<file path="src/rtl/branch_history_table.sv">
// Branch history table: 2**INDEX_WIDTH two-bit prediction counters indexed by
// PC xor global history. The counters are only stored here; the MEM stage
// computes the new counter value and writes it back. After reset an INIT
// sweep loads every entry with weakly-not-taken before predictions are valid.
//
// state   | meaning
// --------+-----------------------------------------------------------
// ST_INIT | sweeping the table with 01, one entry per cycle; ready=0
// ST_RUN  | table valid; predictions, write-back and ghr updates live
module branch_history_table #(
  parameter int INDEX_WIDTH = 6,
  parameter int GHR_WIDTH   = 6
) (
  input  logic                   clk,
  input  logic                   rst,
  input  logic [31:0]            if_pc,
  output logic [1:0]             if_predicted_branch_outcome,
  output logic                   if_predict_taken,
  output logic [INDEX_WIDTH-1:0] if_bht_index,
  output logic                   ready,
  input  logic                   mem_load_prediction,
  input  logic [INDEX_WIDTH-1:0] mem_bht_index,
  input  logic [1:0]             mem_updated_prediction,
  input  logic                   mem_actual_branch_outcome
);

  localparam int                     ENTRIES  = 1 << INDEX_WIDTH;
  localparam logic [0:0]             ST_INIT  = 1'b0;
  localparam logic [0:0]             ST_RUN   = 1'b1;
  localparam logic [1:0]             CNT_WN   = 2'b01;
  localparam logic [INDEX_WIDTH-1:0] LAST_IDX = {INDEX_WIDTH{1'b1}};

  logic [0:0]             state_q, state_d;
  logic [INDEX_WIDTH-1:0] sweep_q, sweep_d;
  logic [GHR_WIDTH-1:0]   ghr_q, ghr_d;
  logic [GHR_WIDTH-1:0]   ghr_shift;
  logic [1:0]             table_q [ENTRIES];

  logic [INDEX_WIDTH-1:0] ghr_ext;
  logic [INDEX_WIDTH-1:0] rd_index;
  logic                   run_en;
  logic                   upd_en;
  logic                   wr_en;
  logic [INDEX_WIDTH-1:0] wr_idx;
  logic [1:0]             wr_val;
  logic                   unused_pc_bits;

  // Only the word-aligned index slice of the PC participates in the lookup.
  assign unused_pc_bits = ^{if_pc[31:INDEX_WIDTH+2], if_pc[1:0]};

  // Zero-extend the history to the index width.
  always_comb begin
    ghr_ext                  = '0;
    ghr_ext[GHR_WIDTH-1:0]   = ghr_q;
  end

  // Next history value: shift the resolved outcome in at the LSB.
  generate
    if (GHR_WIDTH == 1) begin : g_ghr_one
      assign ghr_shift = mem_actual_branch_outcome;
    end else begin : g_ghr_multi
      assign ghr_shift = {ghr_q[GHR_WIDTH-2:0], mem_actual_branch_outcome};
    end
  endgenerate

  // Lookup index uses the registered history, so a same-cycle ghr update
  // only affects the following fetch.
  assign rd_index     = if_pc[INDEX_WIDTH+1:2] ^ ghr_ext;
  assign if_bht_index = rd_index;

  // Reset overrides RUN immediately so nothing leaks out or gets written
  // while rst is held.
  assign run_en = (state_q == ST_RUN) && !rst;
  assign upd_en = run_en && mem_load_prediction;
  assign ready  = run_en;

  // FSM and history next-state logic.
  always_comb begin
    state_d = state_q;
    sweep_d = sweep_q;
    ghr_d   = ghr_q;
    case (state_q)
      ST_INIT: begin
        if (sweep_q == LAST_IDX) begin
          state_d = ST_RUN;
        end else begin
          sweep_d = sweep_q + 1'b1;
        end
      end
      ST_RUN: begin
        if (upd_en) begin
          ghr_d = ghr_shift;
        end
      end
      default: state_d = ST_INIT;
    endcase
  end

  // Single table write port shared by the INIT sweep and MEM write-back.
  always_comb begin
    wr_en  = 1'b0;
    wr_idx = '0;
    wr_val = '0;
    if (!rst) begin
      if (state_q == ST_INIT) begin
        wr_en  = 1'b1;
        wr_idx = sweep_q;
        wr_val = CNT_WN;
      end else if (upd_en) begin
        wr_en  = 1'b1;
        wr_idx = mem_bht_index;
        wr_val = mem_updated_prediction;
      end
    end
  end

  // Control state registers with synchronous reset.
  always_ff @(posedge clk) begin
    if (rst) begin
      state_q <= ST_INIT;
      sweep_q <= '0;
      ghr_q   <= '0;
    end else begin
      state_q <= state_d;
      sweep_q <= sweep_d;
      ghr_q   <= ghr_d;
    end
  end

  // Counter storage; contents are rebuilt by the INIT sweep, so no reset.
  always_ff @(posedge clk) begin
    if (wr_en) begin
      table_q[wr_idx] <= wr_val;
    end
  end

  // Prediction read with write-back bypass for a same-entry collision.
  always_comb begin
    if (!run_en) begin
      if_predicted_branch_outcome = CNT_WN;
    end else if (upd_en && (mem_bht_index == rd_index)) begin
      if_predicted_branch_outcome = mem_updated_prediction;
    end else begin
      if_predicted_branch_outcome = table_q[rd_index];
    end
  end

  assign if_predict_taken = if_predicted_branch_outcome[1];

endmodule

</file>
<file path="config.mk">
export PLATFORM = asap7
export DESIGN_NAME = branch_history_table
export DESIGN_NICKNAME = d
export VERILOG_FILES = /design/src/rtl/branch_history_table.sv
export SDC_FILE = /design/constraint.sdc
export NUM_CORES = 1
export LEC_CHECK = 0
export BUFFER_PORTS_ARGS = -buffer_cell BUFx2_ASAP7_75t_R
export CAP_MARGIN = 10
export CORE_UTILIZATION = 25
export CORNER = TC
export CTS_CLUSTER_DIAMETER = 25
export DETAILED_ROUTE_END_ITERATION = 8
export PLACE_DENSITY = 0.38
export SKIP_LAST_GASP = 1
export SYNTH_ARGS = -nofsm -noshare
export SYNTH_HDL_FRONTEND = slang
export SYNTH_SLANG_ARGS = --single-unit
export TNS_END_PERCENT = 5
</file>
<file path="constraint.sdc">
# times in ps, capacitances in fF
create_clock -name clk -period 450 [get_ports clk]
set_input_delay 45 -clock clk [delete_from_list [all_inputs] [get_ports clk]]
set_output_delay 45 -clock clk [all_outputs]
set_load 5 [all_outputs]
</file>
# == Word-level counts from Yosys, hierarchy flattened ==
# Memories as Yosys holds them, arrays and structs flattened.
# Index checks and enable logic that the tools add are counted.
# W data, S select, Z words.
# classes
n_mux,15
reduce_logical,6
n_eq_ne,2
addsub,1
bitwise,3
# op_table
operator,count
$mux W6,3
$mux W2,5
$mux W1,7
$add A6 B1 Y6 const B,1
$eq A6 B6 Y1,1
$eq A6 B6 Y1 const B,1
$xor A6 B6 Y6,1
$reduce_and A2 Y1,2
$logic_and A1 B1 Y1,3
$not A1 Y1,2
$logic_not A1 Y1,1
# word_totals
ramBits,128
regBits,13
elab_cells,31
input_bits,44
memories,1
out_inout_bits,10
# memory_table
name,words,width,rd,rd_ports_with_merged_regs,wr,line,source
table_q,64,2,1,0,1,37,logic [1:0] table_q [ENTRIES];

# == Logic depth before layout (Yosys ltp) ==
# Gate-level depths: netlist of the first run.
# depth
ltp_word,8
ltp_mapped,10

# == Worst setup path after synthesis of the first run ==
# OpenSTA, ideal clock, no wires.
# synth_timing
kind,flip-flop to output port
from,reg ghr_q[1] (netlist: ghr_ext[1])
to,out if_predicted_branch_outcome[1]
arrival_time_ps,352.5
required_ps,405.0
stages_incl_launch_ff,10
slack_ps,52.5
path_cell_list,DFFHQNx1 XOR2x2 INVx1 BUFx2 OA211x2 OA33x2 AO21x1 AO21x1 OA211x2 BUFx2
# synth_between
elab_chain_cells,5
elab_cells_between_ends,6
# synth_lines
element,line,source
from (decl),35,"logic [GHR_WIDTH-1:0] ghr_q, ghr_d;"
from (signal assigned),126,ghr_q <= ghr_d;
$xor A6 B6 Y6 (*),68,assign rd_index = if_pc[INDEX_WIDTH+1:2] ^ ghr_ext;
named net if_bht_index[1],19,"output logic [INDEX_WIDTH-1:0] if_bht_index,"
"parallel branches: the longest is 2 deep, another holds $mem_v2 Z64 W2",n/a,
$mux W2 (*),141,end else if (upd_en && (mem_bht_index == rd_index)) begin
$mux W2 (*),139,if (!run_en) begin
to (decl),17,"output logic [1:0] if_predicted_branch_outcome,"
# Mark *: on every way through the listed nets, which the timed path passes.

# == Worst setup path after layout of the first run ==
# layout_timing
from,reg ghr_q[0] (netlist: ghr_ext[0])
to,out if_predicted_branch_outcome[0]
# layout_between
elab_chain_cells,5
elab_cells_between_ends,6
# layout_lines
element,line
$xor A6 B6 Y6 (*),68
"parallel branches: the longest is 2 deep, another holds $mem_v2 Z64 W2",n/a
$mux W2 (*),141
$mux W2 (*),139
# Mark *: on every way between the ends.

==> summary.md, run 1 <==
| Metric | Value |
|---|---|
| P&R area growth vs syn | 12.86% |
| CP required | 405 ps |
| Die Y | 22.72 microns |
| Max-cap violations | 0 |
| WHS | 5.553 ps |
| Failing checks | negative setup slack |
| Setup Skew | 4.551 ps |
| Router iterations before antenna repair | 4 |
| Total core area | 424.4 sq um |
| Worst-Skew Late Latency | 84 ps |
| Slew at the pin with the worst max-slew slack | 149.9 ps |
| Via Count | 7,745 |
| Final Max Tran Viols | 0 |
| Total power | 885.9 uW |
| H-tree levels | 4 |
| Area share of fa/ha/maj cells after synthesis | 0% |
| Post-synthesis compound-gate area fraction | 22.18% |
| Reg2reg start | state_q$_SDFF_PP0_ |
| Crit-path max FO | 8 |
| Unique cell type count in the Yosys netlist | 29 |
| Pleak | 0.1165 uW |
| Critical path's largest stage delay | 55 ps |
| Inserted Clock Buffers | 17 |
| # DRC | 0 |
| Sink Count | 141 |
| Largest net degree at the start of global routing | 39 |
| Vias per inst | 7.245 |
| Ys Warns | 1 |
| Setup WS post-layout | -51.28 ps |
| CP cell instances | XOR2x2 -> INVx5 -> BUFx3 -> NAND2x1 -> AO33x2 -> OR4x1 -> AND4x1 -> AO221x1 -> AO21x1 -> BUFx3 |
| Final wirelength | 3049 microns |
| Grt total ovfl | 0 |
| CP endpoint kind | output pin |
| Die X | 22.72 microns |
| Share of cells above drive strength 1 | 31.52% |
| TritonCTS clock tree | built |
| Reg2Reg Depth | 8 |
| Status | complete, but fails checks |
| Clk slew on worst S/H paths | 16 ps |
| Slew headroom | 53.16% |
| Global-route wire length before repair | 4345 microns |
| Critical path's top delay family | compound AO/OA/AOI/OAI gates |
| Max Clk Rate | 1.995 GHz |
| Critical path launch point type | flip-flop |
| Post-DP HPWL | 1938 microns |
| Worst Path Arrival | 456 ps |
| Post-synthesis cell count | 868 |
| Root Buffer | BUFx4 |
| Max Root-Sink Buffers | 2 |
| Starting density of the core | 25.28% |
| 1st-iter DRT viols | 158 |
| Placer congestion estimate | 0.5503 |
| Die area | 516.0 sq um |
| Mapped cell area | 107.3 sq um |
| Simple-gate share of the synthesized area | 30.67% |
| Wire per inst | 2.852 microns |
| Synthesized flop and latch total | 141 |
| RSZ-0062 raised after global routing | true |
| Period utilization | 111.4% |
| IO Count | 54 |
| CP endpoint | if_predicted_branch_outcome[0] |
| Final setup violation count | 3 |
| Min Tclk post-route | 501.3 ps |
| ANT cells | 0 |
| Commonest non-fill, non-tap cells in the layout | 141 x DFFHQNx1, 138 x NAND2x1, 91 x NOR2x1, 63 x AO21x1 |
| Post-synthesis xor/xnor area fraction | 1.943% |
| Critical path class | reg -> out |
| Post-route ant nets | 0 |
| Vias in the first global route | 6,820 |
| Commonest non-fill, non-tap cell in the layout | DFFHQNx1 |
| Slowest-stage cell, CP | DFFHQNx1 |
| FP Rows | 76 |
| Total Nets Final | 950 |
| Reg-to-reg endpoint | table_q[61][0]$_DFFE_PP_ |
| Worst hold-check path type | in -> reg |
| Critical Path Stages | 10 |
| Crit path top cell by count | BUFx3 |
| Maximum VDD drop | 2.542 mV |
| Mapped Nets | 912 |
| Final hold violation count | 0 |
| Seq/Total Area, Yosys | 38.33% |
| Syn_area_per_cell | 0.1236 sq um |
| R2R setup slack | 90 ps |
| Critical path buffers and inverters | 3 |
| I/O Buffers | 27 |
| Critical path origin | ghr_ext[0]$_SDFFE_PP0P_ |
| PD cells | 7317 mW/mm^2 |
| GR Util All Layers | 7.202% |
| Largest family of logic cells by synthesized area | simple AND/OR/NAND/NOR gates |
-- registers in the layout (all words and copies together) (netlist names) --
signal,flops
ghr_ext,6
sweep_q,6
state_q,1
table_q,128
-- report_power, final --
group	internal, uW	switching, uW	leakage [uW]	total (uW)
clock network	226	148	0.00751	374
registers	396	11.8	0.0304	408
logic	51.3	52.7	0.0786	104
-- worst min-delay path, cell delays in order --
cell      delay [ps]
BUFx2             15
BUFx3             28
AOI211x1          13
-- kinds of logic (layout without fill, tap and decap cells) --
group | Yosys count | after routing
simple gates | 371 | 371
compound gates | 220 | 220
flops | 141 | 141
buf+inv | 123 | 172
xor+xnor | 13 | 13
-- area by class of cell --
type / count / area [sq um]
inverters: 65 / 2.960
clock inverters: 3 / 0.2187
fillers: 1962 / 303.3
flip-flops and latches: 141 / 41.12
clock buffers: 27 / 4.986
repair buffers: 77 / 8.573
multi-input cells: 604 / 58.79
well taps: 152 / 4.432
-- cells in the mapped netlist (all sizes together) --
master  instances  area, sq um
AND2           11        1.021
OR3            61        5.336
AO32            1       0.1166
OR2            37        3.237
AO21           63        5.511
OA33            4       0.5832
XOR2            5       0.8019
AOI211          2       0.3499
AOI21           2       0.2333
BUF            58        4.461
AND4            7       0.7144
DFFHQN        141        41.12
NOR2           91        7.961
OAI21          33        3.849
AO33           11        1.604
AND3            6       0.5249
NAND2         138        12.07
AO221           1       0.1458
AOI22           1       0.1458
INV            65        2.916
OA21           51        5.205
OA31            1       0.2187
OR4            20        2.041
OA211          50        5.832
XNOR2           8        1.283
-- how the worst min path moves through the flow --
stage | end | start | depth (start not counted) | slack [ps]
2_1_floorplan | table_q[13][0]$_DFFE_PP_ | table_q[13][0]$_DFFE_PP_ | 1 | 50
5_1_grt | sweep_q[3]$_SDFFE_PP0P_ | rst | 3 | 2
3_5_place_dp | table_q[47][1]$_DFFE_PP_ | table_q[47][1]$_DFFE_PP_ | 1 | 52
3_3_place_gp | table_q[47][1]$_DFFE_PP_ | table_q[47][1]$_DFFE_PP_ | 1 | 52
6_report | sweep_q[3]$_SDFFE_PP0P_ | rst | 3 | 6
4_1_cts | sweep_q[3]$_SDFFE_PP0P_ | rst | 3 | 0.7
-- timing repair --
item	4_1_cts	5_1_grt
cloned	6	1
pin swaps	3	1
resized for setup	14	1
hold buffers	2	0
endpoints found under the hold margin	1	0
setup buffers	4	3
setup endpoints to repair	3	3
-- per-stage QoR --
| step | TNS (ps) | worst slack, ps | cell area (sq um) | utilization, % | std cells |
|---|---|---|---|---|---|
| 3_3_place_gp | 0 | 30.51 | 112.8 | 26.57 | 1023 |
| 5_1_grt | -200.6 | -67.54 | 121.1 | 28.53 | 1069 |
| 6_report | -151.4 | -51.28 | 121.1 | 28.53 | 1069 |
| 3_5_place_dp | 0 | 31.88 | 112.8 | 26.57 | 1023 |
| 4_1_cts | -158.7 | -53.07 | 120.4 | 28.37 | 1065 |
| 2_1_floorplan | 0 | 52.47 | 107.3 | - | 868 |
-- metal layers --
layer	track usage, %	vias up	wire [microns]
M1	-	3010	-
M2	18.41	4426	1442
M3	13.84	294	1433
M4	1.777	15	148
M5	1.033	0	25
M6	0	0	0
M7	0	-	0
No activity file was read; power rests on OpenSTA's default activity.
==> run 2: changes to the inputs <==
--- a/config.mk
+++ b/config.mk
@@ -11,7 +11,7 @@
 export CORNER = TC
 export CTS_CLUSTER_DIAMETER = 25
 export DETAILED_ROUTE_END_ITERATION = 8
-export PLACE_DENSITY = 0.38
+export PLACE_DENSITY_LB_ADDON = 0.2
 export SKIP_LAST_GASP = 1
 export SYNTH_ARGS = -nofsm -noshare
 export SYNTH_HDL_FRONTEND = slang
==> summary.md, run 2 (same netlist as run 1, synthesis figures left out) <==
| Metric | Value |
|---|---|
| Worst Hold Launch | mem_actual_branch_outcome |
| Commonest non-fill, non-tap cells in the layout | 141 x DFFHQNx1, 138 x NAND2x1, 91 x NOR2x1, 63 x AO21x1, 61 x OR3x1 |
| H-tree levels | 4 |
| I/O Buffers | 27 |
| Clk slew on worst S/H paths | 15 ps |
| Critical path launch point type | flip-flop |
| R2R setup slack | 77 ps |
| Crit-path max FO | 9 |
| Max Root-Sink Buffers | 2 |
| TritonCTS clock tree | built |
| Status | complete, but fails checks |
| Commonest non-fill, non-tap cell in the layout | DFFHQNx1 |
| Max-cap violations | 0 |
| Period utilization | 108.4% |
| Final setup violation count | 3 |
| # DRC | 0 |
| Total core area | 424.4 sq um |
| WHS | 14.23 ps |
| Worst hold-check path type | in -> reg |
| Largest register FFs | 128 |
| IO Count | 54 |
| RSZ-0062 raised after global routing | true |
| Critical path class | reg -> out |
| CP endpoint | if_predicted_branch_outcome[0] |
| Slew headroom | 53.40% |
| Final Max Tran Viols | 0 |
| Total power | 905.6 uW |
| Share of cells above drive strength 1 | 31.10% |
| Sink Count | 141 |
| Worst Path Arrival | 443 ps |
| Min Tclk post-route | 487.8 ps |
| Setup WS post-layout | -37.76 ps |
| DR WL M3 | 1368 microns |
| Pleak | 0.1151 uW |
| Slew at the pin with the worst max-slew slack | 149.1 ps |
| Dpl ws | 27.66 ps |
| Reg2reg start | state_q$_SDFF_PP0_ |
| Placer congestion estimate | 0.5437 |
| Final wirelength | 2860 microns |
| P&R area growth vs syn | 12.39% |
| Wire per inst | 2.693 microns |
| ANT cells | 0 |
| Max Clk Rate | 2.050 GHz |
| PD cells | 7510 mW/mm^2 |
| Via Count | 7,770 |
| Largest net degree at the start of global routing | 33 |
| Starting density of the core | 25.28% |
| Die Y | 22.72 microns |
| Router iterations before antenna repair | 4 |
| Final hold violation count | 0 |
| GR Util All Layers | 6.756% |
| Setup TNS Final | -111.5 ps |
| Setup Skew | 4.535 ps |
| Root Buffer | BUFx4 |
| Die X | 22.72 microns |
| Reg-to-reg endpoint | table_q[36][0]$_DFFE_PP_ |
| Reg2Reg Depth | 7 |
| FP Rows | 76 |
| Vias in the first global route | 6,869 |
| Die area | 516.0 sq um |
| 1st-iter DRT viols | 173 |
| Worst-Skew Late Latency | 85 ps |
| Fillers | 1,914 |
| Global-route wire length before repair | 4125 microns |
| Reg with most FFs | table_q |
| Critical path origin | ghr_ext[0]$_SDFFE_PP0P_ |
| Inserted Clock Buffers | 17 |
| Total Nets Final | 941 |
| Post-route ant nets | 0 |
| Fin util | 28.41% |
| Failing checks | negative setup slack |
| Maximum VDD drop | 2.355 mV |
| CP required | 405 ps |
| WL M2 | 1305 microns |
| Post-DP HPWL | 1793 microns |
| M4 WL | 147 microns |
| Vias per inst | 7.316 |
| Grt total ovfl | 0 |
| CP endpoint kind | output pin |
-- run 2: worst min path at each step --
stage                               end  cells after the start
5_1_grt         ghr_ext[0]$_SDFFE_PP0P_                      4
3_5_place_dp   table_q[13][0]$_DFFE_PP_                      1
2_1_floorplan  table_q[13][0]$_DFFE_PP_                      1
4_1_cts         sweep_q[3]$_SDFFE_PP0P_                      3
3_3_place_gp   table_q[13][0]$_DFFE_PP_                      1
6_report        ghr_ext[0]$_SDFFE_PP0P_                      4
-- run 2: final cells by class --
type / instances / area (sq um) / share of cell area, %
multi-input cells: 604 / 58.96 / 48.90
flip-flops and latches: 141 / 41.12 / 34.10
repair buffers: 68 / 7.523 / 6.239
clock buffers: 31 / 5.540 / 4.595
well taps: 152 / 4.432 / 3.676
inverters: 65 / 2.931 / 2.430
clock inverters: 1 / 0.07290 / 0.06046
-- run 2: metrics by stage --
stage | cells | area [sq um]
after floorplan | 868 | 107.3
after global placement | 1012 | 111.6
after detailed placement | 1012 | 111.6
after CTS | 1060 | 120.4
after global routing | 1062 | 120.6
final | 1062 | 120.6
-- run 2: per-layer routing --
layer  GRT usage [%]  up-vias  part of all wire, %
M5             1.309        0                  1.4
M7                 0        -                    0
M2             16.49     4444                   46
M1                 -     2994                    -
M3             13.28      301                   48
M4             1.792       31                  5.1
M6                 0        0                    0
-- run 2: worst max-delay path, cell delays in order, from the launching register on --
cell and delay [ps]:
DFFHQNx1 55, XOR2x2 45, BUFx12f 25, BUFx10 27
NAND2x1 8, AO33x2 44, OR4x1 43, AND4x1 22
AO221x1 33, AO21x1 24, BUFx3 24
-- run 2: timing repair --
| item | 4_1_cts | 5_1_grt |
|---|---|---|
| cloned | 7 | 1 |
| setup buffers | 7 | 0 |
| endpoints found under the setup margin | 3 | 3 |
| endpoints found under the hold margin | 1 | 1 |
| resized for setup | 38 | 0 |
| pin swaps | 6 | 1 |
| hold buffers | 2 | 1 |
-- run 2: report_power, final --
group | switching [uW] | internal (uW) | total (uW) | leakage, uW
clock | 148 | 247 | 395 | 0.00811
sequential | 11.6 | 396 | 407 | 0.0304
combinational | 52.5 | 50.2 | 103 | 0.0766
total | 212 | 693 | 906 | 0.115
==> run 3: changes to the inputs <==
--- a/config.mk
+++ b/config.mk
@@ -11,6 +11,7 @@
 export CORNER = TC
 export CTS_CLUSTER_DIAMETER = 25
 export DETAILED_ROUTE_END_ITERATION = 8
+export GPL_TIMING_DRIVEN = 0
 export PLACE_DENSITY_LB_ADDON = 0.2
 export SKIP_LAST_GASP = 1
 export SYNTH_ARGS = -nofsm -noshare
==> summary.md, run 3 (same netlist as run 1, synthesis figures left out) <==
| Metric | Value |
|---|---|
| Status | complete, but fails checks |
| Failing checks | negative setup slack |
| Post-route ant nets | 0 |
| Hold EP | sweep_q[3]$_SDFFE_PP0P_ |
| Clk slew on worst S/H paths | 16 ps |
| Min Tclk post-route | 530.7 ps |
| Total Nets Final | 967 |
| Die X | 22.72 microns |
| Crit-path max FO | 7 |
| Pleak | 0.1168 uW |
| Worst Path Arrival | 486 ps |
| Maximum VDD drop | 3.181 mV |
| Critical path's largest stage delay | 71 ps |
| Final wirelength | 3112 microns |
| Router iterations before antenna repair | 4 |
| Largest register FFs | 128 |
| Setup TNS Final | -226.9 ps |
| Critical path class | reg -> out |
| Slew at the pin with the worst max-slew slack | 69.65 ps |
| Setup Skew | 4.673 ps |
| Worst Hold Launch | rst |
| Worst hold-check path type | in -> reg |
| Critical path buffers and inverters | 4 |
| P&R area growth vs syn | 13.79% |
| Dpl ws | 3.984 ps |
| Switching Power | 223.8 uW |
| Reg2reg start | state_q$_SDFF_PP0_ |
| Slew headroom | 78.24% |
| Switching Fraction | 23.73% |
| Period utilization | 117.9% |
| GR Util All Layers | 7.371% |
| TritonCTS clock tree | built |
| Final setup violation count | 3 |
| Commonest non-fill, non-tap cell in the layout | DFFHQNx1 |
| H-tree levels | 4 |
| Inserted Clock Buffers | 17 |
| CP endpoint kind | output pin |
| Critical path launch point type | flip-flop |
| Vias per inst | 7.313 |
| Combinational share of power | 10.9% |
| Root Buffer | BUFx4 |
| Grt total ovfl | 0 |
| Placer congestion estimate | 0.5739 |
| Final Max Tran Viols | 0 |
| 1st-iter DRT viols | 171 |
| I/O Buffers | 25 |
| Worst-Skew Late Latency | 85 ps |
| Max Clk Rate | 1.884 GHz |
| ANT cells | 0 |
| Die Y | 22.72 microns |
| Critical path's top delay family | compound AO/OA/AOI/OAI gates |
| Reg2Reg Depth | 9 |
| CP cell instances | XOR2x2 -> INVx4 -> BUFx12f -> BUFx3 -> NAND2x1 -> AO33x2 -> OR3x1 -> AND4x1 -> AO221x1 -> AO21x1 -> BUFx3 |
| Setup WS post-layout | -80.73 ps |
| R2R setup slack | 78 ps |
| Max-cap violations | 0 |
| Clock share of power | 45.8% |
| Total core area | 424.4 sq um |
| Sink Count | 141 |
| Post-route insts no fill | 1,088 |
| Max Root-Sink Buffers | 2 |
| Register share of total power | 43.2% |
| Slowest-stage cell, CP | DFFHQNx1 |
| Post-DP HPWL | 2169 microns |
| Share of cells above drive strength 1 | 32.91% |
| Global-route wire length before repair | 4432 microns |
| Wire per inst | 2.860 microns |
| IO Count | 54 |
| Reg-to-reg endpoint | table_q[55][0]$_DFFE_PP_ |
| FP Rows | 76 |
| Pint | 719.3 uW |
| Placed Cells | 1,045 |
| PD cells | 7727 mW/mm^2 |
| Crit path top cell by count | BUFx3 |
| Starting density of the core | 25.28% |
| Final hold violation count | 0 |
| RSZ-0062 raised after global routing | true |
| Die area | 516.0 sq um |
| Commonest non-fill, non-tap cells in the layout | 141 x DFFHQNx1, 138 x NAND2x1, 91 x NOR2x1, 65 x BUFx2, 63 x AO21x1 |
| Largest net degree at the start of global routing | 17 |
| CP required | 405 ps |
| # DRC | 0 |
| Worst hold stages | 3 |
| Vias in the first global route | 7,061 |
| Reg with most FFs | table_q |
| Via Count | 7,957 |
## run 3: per-layer routing
layer | part of all wire (%) | wire length, microns | GRT usage, %
M2 | 46 | 1439 | 18.65
M3 | 46 | 1430 | 14.08
M4 | 6.9 | 215 | 2.050
M5 | 0.87 | 27 | 1.127
M6 | 0 | 0 | 0
M7 | 0 | 0 | 0
## run 3: what timing repair did
| item | 4_1_cts | 5_1_grt |
|---|---|---|
| setup buffers | 8 | 0 |
| hold buffers | 2 | 0 |
| endpoints found under the setup margin | 3 | 3 |
| gates cloned | 1 | 0 |
| gates resized for setup | 28 | 5 |
| hold endpoints to repair | 1 | 0 |
| pin swaps | 4 | 7 |
## run 3: worst max-delay path by stage
| stage | startpoint | end | slack [ps] | cells past startpoint |
|---|---|---|---|---|
| CTS | ghr_ext[0]$_SDFFE_PP0P_ | if_predicted_branch_outcome[1] | -82 | 10 |
| global route | ghr_ext[0]$_SDFFE_PP0P_ | if_predicted_branch_outcome[0] | -95 | 11 |
| floorplan | ghr_ext[1]$_SDFFE_PP0P_ | if_predicted_branch_outcome[1] | 52 | 9 |
| detailed placement | if_pc[2] | if_predicted_branch_outcome[1] | 4 | 11 |
| finish | ghr_ext[0]$_SDFFE_PP0P_ | if_predicted_branch_outcome[0] | -81 | 11 |
| global placement | if_pc[2] | if_predicted_branch_outcome[1] | 3 | 11 |
## run 3: final cells by class
class / instances / area (sq um)
plain buffers: 58 / 5.453
clock buffers: 28 / 5.876
clock inverters: 4 / 0.3208
fillers: 1965 / 302.3
inverters: 65 / 2.945
multi-input cells: 605 / 58.98
flip-flops and latches: 141 / 41.12
well taps: 152 / 4.432
repair buffers: 35 / 2.960
## run 3: stage by stage
stage,util [%],total power (uW),area (sq um),hold WS (ps)
floorplan,-,494.5,107.3,50.17
global placement,26.75,516.6,113.5,51.38
detailed placement,26.75,516.3,113.5,51.84
CTS,28.71,947.7,121.9,2.407
global route,28.77,963.1,122.1,6.732
finish,28.77,943.3,122.1,8.717
## run 3: power groups by stage
| stage | logic, uW | registers, uW | clock network, uW |
|---|---|---|---|
| floorplan | 76.4 | 418 | 0 |
| global placement | 96.7 | 420 | 0 |
| detailed placement | 96.8 | 419 | 0 |
| CTS | 103 | 408 | 437 |
| global route | 108 | 408 | 447 |
| finish | 103 | 408 | 432 |
## run 3: worst register-to-register path: stages (launching register included)
cell and delay, ps:
DFFHQNx1 69, INVx1 21, BUFx2 36, AND4x1 43, AOI21x1 21, OR3x1 44
BUFx2 44, OR2x2 45, NAND2x1 13, OA21x2 23
